### config.mk
export PLATFORM = ihp-sg13g2
export DESIGN_NAME = reg_op_sequencer_flat
export DESIGN_NICKNAME = d
export VERILOG_FILES = /design/src/rtl/reg_seq_pkg.sv /design/src/rtl/reg_op_sequencer_if.sv /design/src/rtl/reg_op_sequencer.sv /design/src/flat_wrapper.sv
export SDC_FILE = /design/constraint.sdc
export NUM_CORES = 1
export LEC_CHECK = 0
export ABC_AREA = 1
export BUFFER_PORTS_ARGS = -buffer_cell sg13g2_buf_2
export CAP_MARGIN = 10
export CORE_MARGIN = 20
export CORE_UTILIZATION = 50
export CTS_CLUSTER_DIAMETER = 40
export DETAILED_ROUTE_END_ITERATION = 8
export PLACE_DENSITY = 0.87
export SETUP_SLACK_MARGIN = 0.4
export SYNTH_ARGS = -nofsm -noshare
export SYNTH_HDL_FRONTEND = slang
export SYNTH_SLANG_ARGS = --single-unit
### constraint.sdc
create_clock -name clk -period 1.5 [get_ports clk]
set_input_delay 0.45 -clock clk [delete_from_list [all_inputs] [get_ports clk]]
set_output_delay 0.45 -clock clk [all_outputs]
set_load 0.1 [all_outputs]
### src/rtl/reg_seq_pkg.sv
// Shared op codes, FSM encoding and op classification helpers for the
// register operation sequencer.
package reg_seq_pkg;

  typedef enum logic [3:0] {
    OP_NOP  = 4'd0,
    OP_CLR  = 4'd1,
    OP_LOAD = 4'd2,
    OP_INC  = 4'd3,
    OP_DEC  = 4'd4,
    OP_SHR  = 4'd5,
    OP_SHL  = 4'd6,
    OP_ROR  = 4'd7,
    OP_ROL  = 4'd8
  } op_t;

  typedef enum logic [1:0] {
    ST_IDLE = 2'd0,
    ST_RUN  = 2'd1,
    ST_DONE = 2'd2
  } state_t;

  // CLR/LOAD strobe exactly once regardless of the requested count.
  function automatic logic op_single(op_t op);
    return (op == OP_CLR) || (op == OP_LOAD);
  endfunction

  function automatic logic op_counted(op_t op);
    return (op == OP_INC) || (op == OP_DEC) || (op == OP_SHR) ||
           (op == OP_SHL) || (op == OP_ROR) || (op == OP_ROL);
  endfunction

endpackage

### src/rtl/reg_op_sequencer_if.sv
// Command channel between the control unit (master) and the sequencer (slave).
interface reg_op_sequencer_if #(
  parameter int DATA_WIDTH = 16,
  parameter int CNT_WIDTH  = 5
) ();
  import reg_seq_pkg::*;

  logic                  cmd_valid;
  logic                  cmd_ready;
  op_t                   cmd_op;
  logic [CNT_WIDTH-1:0]  cmd_cnt;
  logic                  cmd_fill;
  logic [DATA_WIDTH-1:0] cmd_data;
  logic                  abort;

  modport master (
    output cmd_valid, cmd_op, cmd_cnt, cmd_fill, cmd_data, abort,
    input  cmd_ready
  );

  modport slave (
    input  cmd_valid, cmd_op, cmd_cnt, cmd_fill, cmd_data, abort,
    output cmd_ready
  );

endinterface

### src/rtl/reg_op_sequencer.sv
// Drives one register's strobes for N cycles per accepted command, so
// multi-step inc/dec/shift/rotate need no per-step control from the CPU.
module reg_op_sequencer
  import reg_seq_pkg::*;
#(
  parameter int DATA_WIDTH = 16,
  parameter int CNT_WIDTH  = 5
) (
  input  logic                  clk,
  input  logic                  rst_n,
  reg_op_sequencer_if.slave     cmd,
  input  logic [DATA_WIDTH-1:0] reg_q,
  output logic                  reg_cl,
  output logic                  reg_ld,
  output logic                  reg_inc,
  output logic                  reg_dec,
  output logic                  reg_sr,
  output logic                  reg_sl,
  output logic                  reg_ir,
  output logic                  reg_il,
  output logic [DATA_WIDTH-1:0] reg_in,
  output logic                  busy,
  output logic                  done,
  output logic                  aborted
);

  state_t                state;
  op_t                   op;
  logic [CNT_WIDTH-1:0]  cnt;
  logic                  fill;
  logic [DATA_WIDTH-1:0] data;
  logic                  ready_q, busy_q, done_q, aborted_q;
  logic [CNT_WIDTH-1:0]  reps;

  always_comb begin
    reps = '0;
    if (op_single(cmd.cmd_op))       reps = CNT_WIDTH'(1);
    else if (op_counted(cmd.cmd_op)) reps = cmd.cmd_cnt;
  end

  always_ff @(posedge clk) begin
    if (!rst_n) begin
      state     <= ST_IDLE;
      op        <= OP_NOP;
      cnt       <= '0;
      fill      <= 1'b0;
      data      <= '0;
      ready_q   <= 1'b1;
      busy_q    <= 1'b0;
      done_q    <= 1'b0;
      aborted_q <= 1'b0;
    end else begin
      done_q    <= 1'b0;
      aborted_q <= 1'b0;
      case (state)
        ST_IDLE: begin
          if (cmd.cmd_valid) begin
            op      <= cmd.cmd_op;
            fill    <= cmd.cmd_fill;
            data    <= cmd.cmd_data;
            cnt     <= reps;
            ready_q <= 1'b0;
            busy_q  <= 1'b1;
            if (reps == '0) begin
              state  <= ST_DONE;
              done_q <= 1'b1;
            end else begin
              state  <= ST_RUN;
            end
          end
        end
        ST_RUN: begin
          cnt <= cnt - CNT_WIDTH'(1);
          if (cnt == CNT_WIDTH'(1) || cmd.abort) begin
            state     <= ST_DONE;
            done_q    <= 1'b1;
            // An abort on the final strobe cycle ends nothing early.
            aborted_q <= (cnt != CNT_WIDTH'(1));
          end
        end
        ST_DONE: begin
          state   <= ST_IDLE;
          cnt     <= '0;
          ready_q <= 1'b1;
          busy_q  <= 1'b0;
        end
        default: begin
          state   <= ST_IDLE;
          ready_q <= 1'b1;
          busy_q  <= 1'b0;
        end
      endcase
    end
  end

  assign cmd.cmd_ready = ready_q;
  assign busy          = busy_q;
  assign done          = done_q;
  assign aborted       = aborted_q;

  // Strobes stay combinational so rotates see the current reg_q each cycle.
  always_comb begin
    reg_cl  = 1'b0;
    reg_ld  = 1'b0;
    reg_inc = 1'b0;
    reg_dec = 1'b0;
    reg_sr  = 1'b0;
    reg_sl  = 1'b0;
    reg_ir  = 1'b0;
    reg_il  = 1'b0;
    reg_in  = '0;
    if (state == ST_RUN) begin
      case (op)
        OP_CLR:  reg_cl  = 1'b1;
        OP_LOAD: begin
          reg_ld = 1'b1;
          reg_in = data;
        end
        OP_INC:  reg_inc = 1'b1;
        OP_DEC:  reg_dec = 1'b1;
        OP_SHR:  begin
          reg_sr = 1'b1;
          reg_ir = fill;
        end
        OP_SHL:  begin
          reg_sl = 1'b1;
          reg_il = fill;
        end
        OP_ROR:  begin
          reg_sr = 1'b1;
          reg_ir = reg_q[0];
        end
        OP_ROL:  begin
          reg_sl = 1'b1;
          reg_il = reg_q[DATA_WIDTH-1];
        end
        default: ;
      endcase
    end
  end

endmodule
### src/flat_wrapper.sv
// flat-port wrapper written by rule: the top's interface ports become plain ports
module reg_op_sequencer_flat import reg_seq_pkg::*;
#(
  parameter int DATA_WIDTH = 16,
  parameter int CNT_WIDTH  = 5
)
  (clk, rst_n, reg_q, reg_cl, reg_ld, reg_inc, reg_dec, reg_sr, reg_sl, reg_ir, reg_il, reg_in, busy, done, aborted, cmd_cmd_valid, cmd_cmd_op, cmd_cmd_cnt, cmd_cmd_fill, cmd_cmd_data, cmd_abort, cmd_cmd_ready);
  reg_op_sequencer_if #(.DATA_WIDTH(DATA_WIDTH), .CNT_WIDTH(CNT_WIDTH)) cmd_i ();
  input  logic clk;
  input  logic rst_n;
  input  logic [DATA_WIDTH-1:0] reg_q;
  output logic reg_cl;
  output logic reg_ld;
  output logic reg_inc;
  output logic reg_dec;
  output logic reg_sr;
  output logic reg_sl;
  output logic reg_ir;
  output logic reg_il;
  output logic [DATA_WIDTH-1:0] reg_in;
  output logic busy;
  output logic done;
  output logic aborted;
  input wire logic [$bits(cmd_i.cmd_valid)-1:0] cmd_cmd_valid;
  input wire logic [$bits(cmd_i.cmd_op)-1:0] cmd_cmd_op;
  input wire logic [$bits(cmd_i.cmd_cnt)-1:0] cmd_cmd_cnt;
  input wire logic [$bits(cmd_i.cmd_fill)-1:0] cmd_cmd_fill;
  input wire logic [$bits(cmd_i.cmd_data)-1:0] cmd_cmd_data;
  input wire logic [$bits(cmd_i.abort)-1:0] cmd_abort;
  output wire logic [$bits(cmd_i.cmd_ready)-1:0] cmd_cmd_ready;
  assign cmd_i.cmd_valid = cmd_cmd_valid;
  assign cmd_i.cmd_op = cmd_cmd_op;
  assign cmd_i.cmd_cnt = cmd_cmd_cnt;
  assign cmd_i.cmd_fill = cmd_cmd_fill;
  assign cmd_i.cmd_data = cmd_cmd_data;
  assign cmd_i.abort = cmd_abort;
  assign cmd_cmd_ready = cmd_i.cmd_ready;
  reg_op_sequencer #(.DATA_WIDTH(DATA_WIDTH), .CNT_WIDTH(CNT_WIDTH)) u_core (.clk(clk), .rst_n(rst_n), .cmd(cmd_i), .reg_q(reg_q), .reg_cl(reg_cl), .reg_ld(reg_ld), .reg_inc(reg_inc), .reg_dec(reg_dec), .reg_sr(reg_sr), .reg_sl(reg_sl), .reg_ir(reg_ir), .reg_il(reg_il), .reg_in(reg_in), .busy(busy), .done(done), .aborted(aborted));
endmodule
==> results of run 1 <==
-- power breakdown --
part,switching (W),internal (W),total (W)
clock,0.000237,0.000272,0.000509
combinational,0.000272,0.000153,0.000425
sequential,0.0000402,0.00127,0.00131
-- cells by family (layout without fill, tap and decap cells) --
| logic type | Yosys count | count (layout) | share of synthesized area |
|---|---|---|---|
| AOI/OAI and AO/OA | 68 | 68 | 0.200 |
| buffers and inverters | 47 | 150 | 0.109 |
| DFF | 32 | 32 | 0.497 |
| and+or+nand+nor | 68 | 68 | 0.191 |
| other | 1 | 32 | 0.00230 |
-- critical path: cells and delay by family, from the launching register on --
family | cells | cell delay, ps
and+or+nand+nor | 3 | 330
buffers and inverters | 5 | 460
DFF | 1 | 200
-- sequential cells by signal (all words and copies together), names as in the netlist --
name,cells
u_core.aborted,1
u_core.busy,1
u_core.cmd.cmd_ready,1
u_core.cnt,5
u_core.data,16
u_core.done,1
u_core.fill,1
u_core.op,4
u_core.state,2
-- final cells by class --
cell class                 count  area share
timing repair buffer          94       0.316
sequential                    32       0.302
multi-input combinational    136       0.255
inverter                      40      0.0479
tie                           32      0.0445
clock buffer                  16      0.0347
-- synth_stat cells --
cell type / count / area (um2)
nand3b_1: 1 / 12.7
nor3_1: 2 / 18.1
nand2_1: 12 / 87.1
buf_16: 1 / 45.4
nor2b_2: 1 / 12.7
inv_4: 3 / 32.7
a21oi_1: 38 / 345
nor2_1: 17 / 123
o21ai_1: 27 / 245
buf_1: 3 / 21.8
buf_2: 1 / 9.07
nor2_2: 14 / 152
inv_1: 35 / 191
a21o_1: 1 / 12.7
nand2_2: 2 / 21.8
nor2b_1: 2 / 18.1
nand2b_1: 4 / 36.3
buf_4: 2 / 29.0
nor4_1: 1 / 10.9
tiehi: 1 / 7.26
nand3_1: 12 / 109
dfrbpq_1: 32 / 1570
a221oi_1: 2 / 29.0
inv_2: 2 / 14.5
-- per-stage QoR --
| stage | cell area [um2] | total power [W] | instances |
|---|---|---|---|
| floorplan | 3430 | 0.00154 | 247 |
| global placement | 4560 | 0.00163 | 312 |
| detailed placement | 4560 | 0.00165 | 312 |
| CTS | 4970 | 0.00216 | 337 |
| global route | 5220 | 0.00232 | 350 |
| finish | 5220 | 0.00224 | 350 |
-- metal layers --
| metal | wire (um) | vias to the layer above |
|---|---|---|
| Metal1 | - | 954 |
| Metal2 | 5490 | 919 |
| Metal3 | 3270 | 125 |
| Metal4 | 1010 | 2 |
| Metal5 | 0 | - |
-- worst max-delay path by stage --
stage,slack [ps],end,depth (start not counted),startpoint
4_1_cts,-90,reg_in[2],8,u_core.state[0]
6_report,-160,reg_inc,8,u_core.state[0]
3_3_place_gp,70,reg_in[15],8,u_core.state[0]
2_1_floorplan,-440,reg_in[10],7,u_core.state[0]
5_1_grt,-250,reg_inc,8,u_core.state[0]
3_5_place_dp,20,reg_in[2],8,u_core.state[0]
-- repair_timing --
action / 4_1_cts / 5_1_grt
pin swaps: 7 / 7
endpoints found under the setup margin: 24 / 35
setup buffers: 9 / 13
gates resized for setup: 25 / 22
-- cells in the final DEF, fill, tap and decap left out, types with 2 or more instances in the layout --
master and n:
dfrbpq_2 4, inv_4 5, buf_1 33, a21oi_2 4, nand2_1 9, dfrbpq_1 28, inv_2 3, o21ai_1 27
nor3_2 2, buf_4 15, nand2b_1 4, nor2_2 24, a21oi_1 34, buf_16 18, nor2b_2 2, nand2_2 5
nor2_1 7, buf_8 11, tiehi 32, nand3_1 12, inv_1 32, buf_2 33, a221oi_1 2
==> impl_metrics.tcl, run 1 <==
set metrics [dict create \
    well_tap_count 0 \
    ys_warn_count 1 \
    pre_cts_ws_ps 20.1 \
    grt_max_degree 9 \
    p_leak_nw 110 \
    synth_cell_types 24 \
    cts-hold-fix-buffers 0 \
    worst_slack_ps -159 \
    io_buffers 59 \
    fin_nets 391 \
    cts_tree "built" \
    finalWirelength_um 9770 \
    finalSetupViolCount 23 \
    cts-root-buf "buf_4" \
    synthCells 216 \
    finalWeightedCongestion 0.511 \
    drc 0 \
    fin_setup_tns_ps -2570 \
    syn_to_final_growth_pct 65.7 \
    grt_pass1_vias 1803 \
    drt-initial-drc-count 217 \
    ys_ff_latch 32 \
    antenna_found_initial 0 \
    holdPathEnd "u_core.busy" \
    via_per_inst 5.71 \
    hold_depth 2 \
    drv_fanout 0 \
    startpoint_type "flop" \
    start_util 0.526 \
    use_metal4 0.00644 \
    die_h_um 119 \
    finalCriticalPeriod_ps 1660 \
    drv_cap 0 \
    crit_path_max_incr_delay_ps 200 \
    synth_area_um2 3150 \
    grt_util_metal2 0.257 \
    crit_arrival_ps 1210 \
    regArea_um2 1570 \
    die_area_um2 14300 \
    fill_cells 197 \
    finalCoreUtilization 0.872 \
    path_class "flop to output port" \
    ir_drop_uv 3270 \
    grtUsageTotal 0.0876 \
    grt_pass1_wl_um 13000 \
    r2r-end "u_core.aborted" \
    synth-seq-area-share 0.497 \
    finalCritPeriodShare 1.11 \
    slew_headroom 0.906 \
    drive_above_1_share 0.363 \
    die_w_um 119 \
    reg2regPathDepth 6 \
    crit_top_cell "buf_1" \
    hold_class "flop to flop" \
    grt_overflow 0 \
    cts_made_buffers 9 \
    max_slew.worst_pin.slew_ps 236 \
    antenna_cells 0 \
    postSynthAreaPerCell_um2 14.6 \
    rsz0062_at_grt "yes" \
    violations "setup timing" \
    worstReg2RegStart "u_core.cnt[1]" \
    max_freq_mhz 603 \
    drtPass1Iterations 4 \
    clk_pin_slew_ps 40 \
    min-delay-start "u_core.busy" \
    path_max_fanout 2 \
    clk_latency_ps 240 \
    wl_per_cell_um 27.9 \
    grt_use_metal3 0.108 \
    cts.path.max_buffers 2 \
    slowest_stage "dfrbpq_2" \
    reg2reg_slack_ps 460 \
    crit_chain "inv_4, nor2_2, nand3_1, buf_1, buf_1, buf_2, nor3_2, buf_8" \
    htree_levels 3 \
    fp-row-count 20 \
    multi_input_area_um2 1330 \
    fin_worst_skew_ps 11.0 \
    status "finished, violations left" \
    hold_slack_ps 305 \
    endpoint_kind "output port" \
    slew_viol_final 0 \
    hpwl_um 6330 \
    p_per_area_nw_per_um2 429 \
    cts_sinks 32 \
    route.vias.total 2000 \
    core_region_area_um2 5990 \
    postRouteAntennaNets 0 \
    io_pins 74 \
    grt.busiest_layer "Metal2" \
    hold_viol 0 \
    worstPathRequired_ps 1050 \
]
Note: power is estimated with default switching activity, not from simulation.
==> run 2, diff against run 1 <==
- CORE_ASPECT_RATIO: not set -> 1.2
==> impl_metrics.tcl, run 2 (synthesized netlist as in run 1, its figures left out) <==
set metrics [dict create \
    status "finished, violations left" \
    p_sw_w 0.000605 \
    start_util 0.526 \
    crit_chain "inv_4, nor2_2, nand3_1, nor2b_2, inv_4, buf_4, nor2_2, buf_16" \
    path_max_fanout 4 \
    die_w_um 112 \
    cts_made_buffers 9 \
    drtPass1Iterations 5 \
    hold_depth 1 \
    max_freq_mhz 597 \
    io_pins 74 \
    clk_latency_ps 230 \
    worstPathRequired_ps 1050 \
    core_region_area_um2 5990 \
    well_tap_count 0 \
    hold_slack_ps 334 \
    drv_cap 0 \
    antenna_cells 0 \
    grt_pass1_vias 1957 \
    worst_slack_ps -174 \
    slew_viol_final 0 \
    antenna_found_initial 0 \
    finalCriticalPeriod_ps 1670 \
    largest_reg_flops 16 \
    grt_overflow 0 \
    finalSetupViolCount 24 \
    wl_per_cell_um 33.4 \
    syn_to_final_growth_pct 65.2 \
    clk_pin_slew_ps 40 \
    power_w 0.00229 \
    cts_tree "built" \
    hpwl_um 5950 \
    p_clk_frac 0.235 \
    rsz0062_at_grt "yes" \
    cts_sinks 32 \
    p_int_w 0.00169 \
    ir_drop_uv 3950 \
    reg2regPathDepth 8 \
    top_regs "u_core.data x16, u_core.cnt x5, u_core.op x4" \
    violations "setup timing" \
    drive_above_1_share 0.372 \
    grt_pass1_wl_um 15200 \
    drt-initial-drc-count 286 \
    htree_levels 3 \
    via_per_inst 6.39 \
    postRouteAntennaNets 0 \
    p_seq_frac 0.571 \
    final_common_cell "buf_2" \
    die_h_um 127 \
    fill_cells 155 \
    top_register "u_core.data" \
    hold_class "flop to flop" \
    finalWirelength_um 11800 \
    drv_fanout 0 \
    p_per_area_nw_per_um2 440 \
    pre_cts_ws_ps 70.0 \
    fp-row-count 22 \
    finalWeightedCongestion 0.502 \
    endpoint_kind "output port" \
    slowest_stage "dfrbpq_2" \
    die_area_um2 14300 \
    hold_viol 0 \
    fin_worst_skew_ps 17.8 \
    path_class "flop to output port" \
    slew_headroom 0.913 \
    drc 0 \
    p_leak_nw 118 \
    cts-hold-fix-buffers 0 \
    grtUsageTotal 0.103 \
    cts-root-buf "buf_4" \
    startpoint_type "flop" \
    grt_max_degree 9 \
    cts.path.max_buffers 2 \
    final_cell_mix "buf_2, a21oi_1, inv_1, tiehi" \
    io_buffers 59 \
    finalCritPeriodShare 1.12 \
    share_comb_of_total_power 0.194 \
    sw_frac_of_total 0.264 \
    crit_arrival_ps 1220 \
    crit_path_max_incr_delay_ps 210 \
    route.vias.total 2248 \
    max_slew.worst_pin.slew_ps 217 \
    fin_nets 393 \
]
-- run 2: final cells by class --
class	count	area, um2	area share
inverter	40	245	0.0470
timing repair buffer	96	1640	0.316
sequential	32	1570	0.302
tie	32	232	0.0446
clock buffer	16	181	0.0348
multi-input combinational	136	1330	0.256
-- run 2: power by group through the flow --
stage | Sequential [W] | Combinational [W] | Clock [W]
6_report | 0.00131 | 0.000445 | 0.000539
5_1_grt | 0.00131 | 0.000474 | 0.000577
4_1_cts | 0.00130 | 0.000361 | 0.000503
3_5_place_dp | 0.00131 | 0.000339 | 0
3_3_place_gp | 0.00130 | 0.000322 | 0
2_1_floorplan | 0.00133 | 0.000211 | 0
-- run 2: repair_timing --
action | 4_1_cts | 5_1_grt
setup buffers | 11 | 13
resized for setup | 23 | 25
endpoints found under the setup margin | 24 | 42
pin swaps | 8 | 16
-- run 2: per-stage QoR --
step                setup TNS, ps  utilization  cell area (um2)  std cells
CTS                         -1080        0.833             4990        339
detailed placement              0        0.759             4540        312
global route                -4850        0.870             5210        352
global placement                0        0.759             4540        312
finish                      -3120        0.870             5210        352
floorplan                   -7230            -             3430        247
-- run 2: worst max-delay path: cells and delay by family (launching register included) --
family	cells	cell delay (ps)
AND/OR/NAND/NOR	4	470
buffers and inverters	4	330
flip-flops	1	210
-- run 2: final timing paths --
check / startpoint / end / slack [ps]
max: u_core.state[0] / reg_in[2] / -170
min: u_core.cmd.cmd_ready / u_core.cmd.cmd_ready / 330
min reg2reg: u_core.cmd.cmd_ready / u_core.cmd.cmd_ready / 330
max reg2reg: u_core.state[0] / u_core.cnt[2] / 410
-- run 2: per-layer routing --
metal / GRT usage / share of wire / routed length [um]
Metal2: 0.296 / 0.48 / 5640
Metal3: 0.127 / 0.37 / 4310
Metal4: 0.0147 / 0.15 / 1770
Metal5: 0 / 0.0046 / 54
==> run 3, diff against run 2 <==
- CORE_MARGIN: 20 -> 22
==> impl_metrics.tcl, run 3 (synthesized netlist as in run 1, its figures left out) <==
set metrics [dict create \
    syn_to_final_growth_pct 67.1 \
    start_util 0.526 \
    status "finished, violations left" \
    final_area_um2 5270 \
    drt-initial-drc-count 203 \
    reg2regPathDepth 13 \
    clk_latency_ps 230 \
    grt_max_degree 9 \
    cts.path.max_buffers 2 \
    die_w_um 116 \
    cts-root-buf "buf_4" \
    hpwl_um 5670 \
    cts_sinks 32 \
    fp-row-count 22 \
    placed_cell_area_um2 4560 \
    dr_wl_metal3_um 4450 \
    holdPathEnd "u_core.data[9]" \
    crit_arrival_ps 1230 \
    violations "setup timing" \
    ir_drop_uv 4340 \
    top_register "u_core.data" \
    die_h_um 131 \
    wl_metal4_um 1580 \
    r2r-end "u_core.cnt[1]" \
    pre_cts_ws_ps 39.3 \
    reg2reg_slack_ps 180 \
    endpoint_kind "output port" \
    cts_tree "built" \
    finalCritPeriodShare 1.12 \
    max_freq_mhz 594 \
    p_seq_frac 0.567 \
    slew_viol_final 0 \
    io_pins 74 \
    worst_slack_ps -184 \
    htree_levels 3 \
    well_tap_count 0 \
    final_cell_mix "buf_2, a21oi_1, buf_1, inv_1, tiehi" \
    drtPass1Iterations 4 \
    core_region_area_um2 5990 \
    clk_pin_slew_ps 40 \
    top_regs "u_core.data x16, u_core.cnt x5, u_core.op x4" \
    p_leak_nw 117 \
    fin_nets 397 \
    drv_cap 0 \
    grt_pass1_wl_um 14700 \
    io_buffers 59 \
    grtUsageTotal 0.0887 \
    path_max_fanout 5 \
    fin_worst_skew_ps 8.80 \
    rsz0062_at_grt "yes" \
    p_int_w 0.00170 \
    grt_pass1_vias 2044 \
    antenna_found_initial 0 \
    sw_frac_of_total 0.261 \
    antenna_cells 0 \
    max_slew.worst_pin.slew_ps 220 \
    hold_depth 2 \
    die_area_um2 15300 \
    postRouteAntennaNets 0 \
    drive_above_1_share 0.374 \
    share_comb_of_total_power 0.206 \
    hold_class "flop to flop" \
    cts-hold-fix-buffers 0 \
    final_common_cell "buf_2" \
    p_sw_w 0.000603 \
    largest_reg_flops 16 \
    cts_made_buffers 9 \
    finalSetupViolCount 24 \
    finalCriticalPeriod_ps 1680 \
    startpoint_type "flop" \
    wl_metal2_um 5630 \
    path_class "flop to output port" \
    route.vias.total 2287 \
    worstPathRequired_ps 1050 \
    p_clk_frac 0.227 \
    p_per_area_nw_per_um2 438 \
    grt_overflow 0 \
    slew_headroom 0.912 \
    finalWirelength_um 11700 \
    drc 0 \
    hold_viol 0 \
    min-delay-start "u_core.data[9]" \
    finalWeightedCongestion 0.546 \
    via_per_inst 6.42 \
    worstReg2RegStart "u_core.state[0]" \
    drv_fanout 0 \
    wl_per_cell_um 32.8 \
]
==> run 3: worst max-delay path, cell delays in order (launching register included) <==
cell and delay [ps]:
dfrbpq_2 200, inv_4 30, nor2_2 60, nand3_1 170
nor2b_2 130, inv_4 70, buf_8 90, nor2_2 120
buf_16 120
==> run 3: repair_timing <==
item,in CTS,in global routing
pin swaps,8,23
setup endpoints to repair,26,42
setup buffers,15,12
gates resized for setup,34,25
==> run 3: stage by stage <==
step                hold WS [ps]  setup TNS, ps  utilization  power [W]  instances
finish                       323          -3180        0.880    0.00231        356
global route                 348          -4290        0.880    0.00236        356
CTS                          307           -848        0.844    0.00217        344
detailed placement           289              0        0.762    0.00164        313
global placement             280              0        0.762    0.00163        313
floorplan                    281          -7230            -    0.00154        247
==> run 3: layer usage <==
layer | share of wire | vias to the layer above | GRT usage
Metal1 | - | 974 | -
Metal2 | 0.48 | 1101 | 0.243
Metal3 | 0.38 | 210 | 0.121
Metal4 | 0.13 | 2 | 0.00835
Metal5 | 0.0016 | - | 0
==> run 3: worst max-delay path by stage <==
| stage | start | end | slack, ps | depth (start not counted) |
|---|---|---|---|---|
| CTS | u_core.state[0] | reg_in[13] | -80 | 8 |
| detailed placement | u_core.state[0] | reg_in[5] | 40 | 8 |
| global route | u_core.state[0] | reg_in[1] | -230 | 8 |
| finish | u_core.state[0] | reg_in[1] | -180 | 8 |
| floorplan | u_core.state[0] | reg_in[10] | -440 | 7 |
| global placement | u_core.state[0] | reg_in[9] | 100 | 8 |
==> run 3: power groups by stage <==
stage	registers (W)	clock network, W	logic [W]
2_1_floorplan	0.00133	0	0.000211
3_3_place_gp	0.00130	0	0.000323
3_5_place_dp	0.00131	0	0.000336
4_1_cts	0.00130	0.000493	0.000376
5_1_grt	0.00131	0.000551	0.000501
6_report	0.00131	0.000525	0.000474
==> run 3: layout make-up <==
cell class	instances	area, um2
clock buffers	16	181
flip-flops and latches	32	1570
tie cells	32	232
repair buffers	100	1680
inverters	40	265
multi-input cells	136	1340
fillers	149	720
